===== src/rtl/mem_arbiter.sv =====
// Two-core RAM port arbiter: round-robin between cores, dWEN > dREN > iREN within a core,
// and a per-core data lock that holds the grant across multi-word block transfers.
module mem_arbiter #(
  parameter int CPUS   = 2,
  parameter int WORD_W = 32
) (
  input  logic                         CLK,
  input  logic                         RST,
  input  logic [CPUS-1:0]              iREN,
  input  logic [CPUS-1:0]              dREN,
  input  logic [CPUS-1:0]              dWEN,
  input  logic [CPUS-1:0]              dlock,
  input  logic [CPUS-1:0][WORD_W-1:0]  iaddr,
  input  logic [CPUS-1:0][WORD_W-1:0]  daddr,
  input  logic [CPUS-1:0][WORD_W-1:0]  dstore,
  output logic [CPUS-1:0]              iwait,
  output logic [CPUS-1:0]              dwait,
  output logic [CPUS-1:0][WORD_W-1:0]  iload,
  output logic [CPUS-1:0][WORD_W-1:0]  dload,
  output logic [WORD_W-1:0]            ramaddr,
  output logic [WORD_W-1:0]            ramstore,
  output logic                         ramREN,
  output logic                         ramWEN,
  input  logic [WORD_W-1:0]            ramload,
  input  logic [1:0]                   ramstate
);

  typedef enum logic [1:0] {IDLE, GRANT, LOCKED} state_t;
  typedef enum logic [1:0] {K_I, K_DR, K_DW} kind_t;

  localparam logic [1:0] RAM_ACCESS = 2'd2;

  state_t          state, state_nx;
  kind_t           kind, kind_nx;
  logic            owner, owner_nx;
  logic            rr, rr_nx;
  logic            sel;
  logic [CPUS-1:0] req;
  logic [CPUS-1:0] done_i, done_d;

  function automatic kind_t pick_kind(input logic w, input logic r);
    if (w)      return K_DW;
    else if (r) return K_DR;
    else        return K_I;
  endfunction

  assign req = iREN | dREN | dWEN;

  always_ff @(posedge CLK) begin
    if (RST) begin
      state <= IDLE;
      owner <= 1'b0;
      kind  <= K_I;
      rr    <= 1'b0;
    end else begin
      state <= state_nx;
      owner <= owner_nx;
      kind  <= kind_nx;
      rr    <= rr_nx;
    end
  end

  always_comb begin
    state_nx = state;
    owner_nx = owner;
    kind_nx  = kind;
    rr_nx    = rr;
    sel      = 1'b0;
    ramaddr  = '0;
    ramstore = '0;
    ramREN   = 1'b0;
    ramWEN   = 1'b0;
    done_i   = '0;
    done_d   = '0;
    case (state)
      IDLE: begin
        if (|req) begin
          // rr only breaks ties; a sole requester always wins
          sel      = (req[0] & req[1]) ? rr : req[1];
          owner_nx = sel;
          kind_nx  = pick_kind(dWEN[sel], dREN[sel]);
          state_nx = GRANT;
        end
      end
      GRANT: begin
        case (kind)
          K_DW: begin
            ramWEN   = 1'b1;
            ramaddr  = daddr[owner];
            ramstore = dstore[owner];
          end
          K_DR: begin
            ramREN  = 1'b1;
            ramaddr = daddr[owner];
          end
          default: begin
            ramREN  = 1'b1;
            ramaddr = iaddr[owner];
          end
        endcase
        // FREE, BUSY and ERROR all keep presenting the same access
        if (ramstate == RAM_ACCESS) begin
          if (kind == K_I) done_i[owner] = 1'b1;
          else             done_d[owner] = 1'b1;
          rr_nx = ~owner;
          if (kind != K_I && dlock[owner]) state_nx = LOCKED;
          else                             state_nx = IDLE;
        end
      end
      LOCKED: begin
        if (dWEN[owner] | dREN[owner]) begin
          kind_nx  = pick_kind(dWEN[owner], dREN[owner]);
          state_nx = GRANT;
        end else if (!dlock[owner]) begin
          state_nx = IDLE;
        end
      end
      default: state_nx = IDLE;
    endcase
  end

  assign iwait = iREN & ~done_i;
  assign dwait = (dREN | dWEN) & ~done_d;
  assign iload = {CPUS{ramload}};
  assign dload = {CPUS{ramload}};

endmodule


===== config.mk =====
export PLATFORM = ihp-sg13g2
export DESIGN_NAME = mem_arbiter
export DESIGN_NICKNAME = d
export VERILOG_FILES = /design/src/rtl/mem_arbiter.sv
export SDC_FILE = /design/constraint.sdc
export NUM_CORES = 1
export LEC_CHECK = 0
export ABC_AREA = 0
export CAP_MARGIN = 0
export CORE_AREA = 20 20 129 132
export DETAILED_ROUTE_END_ITERATION = 10
export DIE_AREA = 0 0 149 152
export DONT_BUFFER_PORTS = 1
export PLACE_DENSITY = 0.49
export SYNTH_ARGS = -nofsm -noshare
export SYNTH_HDL_FRONTEND = slang
export SYNTH_SLANG_ARGS = --single-unit

===== constraint.sdc =====
create_clock -name CLK -period 1.2 [get_ports CLK]
set_input_delay 0 -clock CLK [delete_from_list [all_inputs] [get_ports CLK]]
set_output_delay 0 -clock CLK [all_outputs]
set_load 0.01 [all_outputs]

==> results_dict.tcl, run 1 <==
set metrics [dict create \
    drt-initial-drc-count 112 \
    initial_core_util_pct 38.5 \
    finalCriticalPeriod_ns 1.12 \
    powerDensity_nw_per_um2 309 \
    htreeDepth 1 \
    io_pins 434 \
    drv_cap 0 \
    core-area_um2 11500 \
    grt_start_max_net_pins 9 \
    synth-seq-area-share_pct 6.65 \
    synth_most_common_cell "buf_1" \
    place_congestion 0.626 \
    r2r_setup_slack_ns 0.12 \
    cts_root_buffer "buf_4" \
    grt_pass1_vias 2104 \
    die_h_um 152 \
    outcome "finished clean" \
    track_usage_pct 7.99 \
    route.detailed.drc 0 \
    numCtsBuffers 3 \
    holdWs_ns 0.0000163 \
    p_sw_share_pct 33.6 \
    finalMaxSlewViolations 0 \
    critPathArrivalTime_ns 1.12 \
    hp-class "primary input to output port" \
    grt_pass1_wl_um 19500 \
    drive_gt1_share_pct 9.25 \
    cts_setup_buffers 0 \
    mappedNetlistArea_um2 4420 \
    dpl-instance-area_um2 3620 \
    fin_worst_skew_ns 0.00171 \
    numClockSinks 6 \
    slowest_delay_ns 0.23 \
    port_buffers 0 \
    area_delta_synth_final_pct -15.3 \
    routed_wl_um 14900 \
    fill_cells 769 \
    setup_viol_count_final 0 \
    cp_slowest_cell "dfrbpq_2" \
    rsz0062_at_grt "false" \
    final_cell_count_no_fill 281 \
    post_synth.cell_area_avg_um2 11.4 \
    synth_top_area_share_pct 27.6 \
    antenna_found_initial 0 \
    clock_path_buffers 2 \
    clk_pin_slew_ns 0.03 \
    final_area_um2 3740 \
    pwr-share-clk_pct 12.2 \
    firstDrtPassIters 4 \
    leakage_nw 501 \
    netlist_top_cells_count "buf_1, nor2_1, a21oi_1" \
    hold_violations 0 \
    place_inst 276 \
    synth_cell_types 31 \
    seqPwrFrac_pct 26.2 \
    p_sw_uw 388 \
    relSlewSlack_pct 89.0 \
    synth_flop_cell "dfrbpq_1" \
    crit_family "buffers and inverters" \
    wl_per_cell_um 52.9 \
    start_kind "flip-flop" \
    gr-total-overflow 0 \
    p_int_uw 767 \
    worst-path-buf-inv 3 \
    antenna_cells 0 \
    die-width_um 149 \
    drv_fanout 0 \
    hpwlAfterDp_um 13600 \
    vias 2019 \
    tns_ns 0 \
    ys_seq_elements 6 \
    ys_warn_count 1 \
    clk_latency_ns 0.16 \
    worst_pin_slew_ns 0.275 \
    p_total_mw 1.16 \
    cts_tree "done" \
    fmax_ghz 0.890 \
    crit_fanout 8 \
    vdd_drop_max_mv 2.64 \
    pwr-share-comb_pct 61.7 \
    crit_path_frequent_cell "buf_4" \
    critical_path_class "flip-flop to output port" \
    ant_nets 0 \
    synth_top_area_cell "mux4_1" \
    period_share_pct 93.6 \
    path_cells "buf_8 > buf_4 > buf_4 > mux4_1 > and2_1" \
    num_tap_cells 0 \
    crit_required_ns 1.20 \
    syn_inst 386 \
    yosys-top-cells-area "mux4_1, buf_1, a21oi_1" \
    cp-end-kind "output port" \
    via_per_inst 7.19 \
    nets 519 \
    rows 28 \
    dieArea_um2 22600 \
]
## registers in the layout, indices dropped and copies added (netlist names)
signal / flops
rr: 1
owner: 1
kind: 2
state: 2
## worst register-to-register path: cells and delay by family (launching register included)
family          cells  stage delay, ns
compound gates      2            0.35
flops               1            0.22
simple gates        2            0.21
mux                 1            0.17
## layout by cell type (no fill, tap or decap)
master         netlist  routed
tiehi                1       6
nor3_1               5       5
dfrbpq_1             6       5
buf_1              140      20
nand2b_1             4       4
mux4_1              32      32
dfrbpq_2             0       1
mux2_1               2       2
o21ai_1              8       8
mux2_2               1       1
nand2_2              1       1
buf_8                1       3
a21o_1               1       1
a21oi_1             39      39
a221oi_1             2       2
buf_4                3       6
nand2_1              3       3
nor2_2               0       1
nor2b_1             36      35
nand4_1              2       2
buf_2                6       9
dlygate4sd3_1        0       2
nor2_1              42      41
nor3_2               1       1
nand3_1              1       1
nand3b_1             1       1
nor2b_2              1       2
and4_1               1       1
xor2_1               1       1
and3_2               1       1
a22oi_1              1       1
and2_1              33      33
inv_1                7       7
or2_1                3       3
## power groups by stage
stage                     Clock [mW]  Sequential [mW]  Combinational [mW]
final                          0.140            0.302               0.713
after global routing           0.151            0.304               0.760
after CTS                      0.142            0.302               0.714
after detailed placement           0            0.304               0.703
after global placement             0            0.303               0.698
after floorplan                    0            0.300               0.713
## routing by layer
layer,track usage (%),up-vias,share of wire (%),wire [um]
Metal1,-,995,-,-
Metal4,0.498,0,1.5,222
Metal2,17.3,981,47,6940
Metal3,14.5,43,52,7710
Metal5,0,-,0,0
## logic make-up (layout without fill, tap and decap cells)
| logic type | after synthesis | after routing | share of synthesized area, % |
|---|---|---|---|
| compound gates | 51 | 51 | 10.8 |
| xor+xnor | 1 | 1 | 0.329 |
| buf+inv | 157 | 47 | 26.6 |
| flops | 6 | 6 | 6.65 |
| mux | 35 | 35 | 28.9 |
| other cells | 1 | 6 | 0.164 |
| simple gates | 135 | 135 | 26.5 |
## layout make-up
| class | instances | area (um2) | share of cell area, % |
|---|---|---|---|
| flip-flops and latches | 6 | 296 | 7.90 |
| repair buffers | 37 | 374 | 9.99 |
| inverters | 7 | 38.1 | 1.02 |
| tie cells | 6 | 43.5 | 1.16 |
| multi-input cells | 222 | 2950 | 78.8 |
| clock buffers | 3 | 43.5 | 1.16 |
## timing repair
action,in CTS,in global routing
hold endpoints to repair,5,0
hold buffers,2,0
setup endpoints to repair,22,30
gates resized for setup,6,4
## path summary, 6_finish.rpt
kind	startpoint	to	cells past startpoint
worst min register to register	kind[0]	kind[0]	2
worst max-delay path	owner	ramaddr[15]	5
worst max register to register	owner	state[1]	5
worst min-delay path	ramload[6]	dload[38]	0
## per-stage QoR
stage / util, % / setup slack (ns)
floorplan: - / 0.212
global placement: 31.6 / 0.115
detailed placement: 31.6 / 0.0770
CTS: 32.5 / 0.00114
global route: 32.6 / 0.00921
finish: 32.6 / 0.0765
Note: power is estimated with default switching activity, not from simulation.
==> inputs of run 2 (changes only) <==
REMOVE_ABC_BUFFERS = 1   (was default)
==> run 2 against run 1 <==
Via count is 12% higher. Routed wire length rose by 22%. Fmax about the same. Sequential share of layout area is essentially flat. Core utilization decreased by 0.13 points. Clock skew barely moved. Critical endpoint is now ramaddr[17]. Clock power about the same. Sequential power is essentially flat.
==> results_dict.tcl, run 2 (synthesis gave the netlist of run 1 again) <==
set metrics [dict create \
    hold_path_end "iload[16]" \
    fmax_ghz 0.890 \
    dr_wl_metal3_um 10100 \
    io_pins 434 \
    start_kind "flip-flop" \
    vias 2266 \
    hold_violations 0 \
    numCtsBuffers 3 \
    gr-total-overflow 0 \
    relSlewSlack_pct 89.6 \
    min-delay-start "ramload[16]" \
    place_congestion 0.660 \
    setup_viol_count_final 0 \
    dr_wl_metal4_um 279 \
    slowest_delay_ns 0.27 \
    p_sw_share_pct 33.9 \
    pwr-share-clk_pct 12.2 \
    hold_depth 0 \
    critical_path_class "flip-flop to output port" \
    r2r_setup_slack_ns 0.12 \
    wl_per_cell_um 64.5 \
    die-width_um 149 \
    fin_worst_skew_ns 0.00163 \
    vdd_drop_max_mv 2.57 \
    crit_fanout 7 \
    htreeDepth 1 \
    finalMaxSlewViolations 0 \
    clk_pin_slew_ns 0.03 \
    grt_start_max_net_pins 9 \
    firstDrtPassIters 4 \
    antenna_found_initial 0 \
    area_delta_synth_final_pct -15.6 \
    p_sw_uw 388 \
    grt.busiest_layer "Metal3" \
    critPathArrivalTime_ns 1.12 \
    path_cells "buf_2 > buf_2 > mux4_1 > and2_1" \
    pre_cts_ws_ns 0.0351 \
    hp-class "primary input to output port" \
    drt-initial-drc-count 138 \
    worst_pin_slew_ns 0.261 \
    place_inst 277 \
    cp-end-kind "output port" \
    crit_path_frequent_cell "buf_2" \
    final_util_pct 32.5 \
    outcome "finished clean" \
    period_share_pct 93.6 \
    metal2_usage_pct 15.0 \
    use_metal4_pct 0.0796 \
    cts_tree "done" \
    ant_nets 0 \
    drv_fanout 0 \
    cts_root_buffer "buf_4" \
    leakage_nw 500 \
    numClockSinks 6 \
    drv_cap 0 \
    core-area_um2 11500 \
    track_usage_pct 9.68 \
    routed_wl_um 18200 \
    clk_latency_ns 0.16 \
    num_tap_cells 0 \
    grt_pass1_vias 2246 \
    p_int_uw 757 \
    layout_commonest_cell "a21oi_1" \
    setup_ws_ns 0.0763 \
    worst-path-buf-inv 2 \
    route.detailed.drc 0 \
    cp_slowest_cell "mux4_1" \
    clock_path_buffers 2 \
    grt_pass1_wl_um 22500 \
    reg2reg_from "state[0]" \
    rows 28 \
    drive_gt1_share_pct 12.4 \
    antenna_cells 0 \
    finalCriticalPeriod_ns 1.12 \
    final_area_um2 3730 \
    die_h_um 152 \
    top_regs "kind x2, state x2" \
    metal2Wirelength_um 6120 \
    worstReg2RegEnd "state[1]" \
    crit_required_ns 1.20 \
    rsz0062_at_grt "true" \
    nets 520 \
    initial_core_util_pct 38.5 \
    via_per_inst 8.04 \
    r2r_cells 5 \
    hpwlAfterDp_um 16800 \
    port_buffers 0 \
    dpl-instance-area_um2 3600 \
    dieArea_um2 22600 \
    final_cell_count_no_fill 282 \
    use_metal3_pct 19.0 \
    seqPwrFrac_pct 26.4 \
    layout_common_cells "a21oi_1, nor2b_1, nor2_1" \
    pwr-share-comb_pct 61.4 \
    powerDensity_nw_per_um2 307 \
    fill_cells 761 \
    crit_family "buffers and inverters" \
]
[run 2: cell count changes in the layout (fill, tap and decap cells not counted), sizes merged]
cell | previous run | this run
buf | 38 | 40
dlygate4sd3 | 2 | 1
[run 2: power by group through the flow]
stage	Clock [mW]	Combinational (mW)	Sequential, mW
2_1_floorplan	0	0.612	0.333
3_3_place_gp	0	0.683	0.305
3_5_place_dp	0	0.685	0.305
4_1_cts	0.144	0.692	0.302
5_1_grt	0.156	0.753	0.304
6_report	0.140	0.703	0.302
[run 2: layout make-up]
type	count	area, um2	share of cell area, %
flip-flops and latches	6	294	7.88
clock buffers	3	43.5	1.17
tie cells	6	43.5	1.17
multi-input cells	222	2980	79.9
repair buffers	38	332	8.91
inverters	7	38.1	1.02
[run 2: timing repair]
action                                 4_1_cts  5_1_grt
setup buffers                                0        1
hold buffers                                 1        0
pin swaps                                    0        0
setup endpoints to repair                   45       45
endpoints found under the hold margin        6        0
gates resized for setup                      9       15
[run 2: how the worst max path moves through the flow]
| stage | start | endpoint | slack (ns) | cells after the start |
|---|---|---|---|---|
| 3_5_place_dp | owner | ramaddr[1] | 0.04 | 4 |
| 4_1_cts | kind[1] | ramaddr[12] | 0.02 | 5 |
| 5_1_grt | owner | ramstore[31] | -0.02 | 7 |
| 6_report | owner | ramaddr[17] | 0.08 | 4 |
| 3_3_place_gp | owner | ramaddr[7] | 0.06 | 4 |
| 2_1_floorplan | owner | state[1] | -1.50 | 5 |
[run 2: stage by stage]
step | total power, mW | hold slack (ns) | setup TNS [ns]
floorplan | 0.945 | 0 | -73.57
global placement | 0.988 | 0.000186 | 0
detailed placement | 0.990 | 0.000186 | 0
CTS | 1.14 | 0.000186 | 0
global route | 1.21 | 0.000202 | -0.0181
finish | 1.15 | 0.0000741 | 0
[run 2: layer usage]
metal	vias to the layer above	share of wire (%)
Metal5	-	9.3
Metal4	92	1.5
Metal3	101	55
Metal2	1074	34
Metal1	999	-
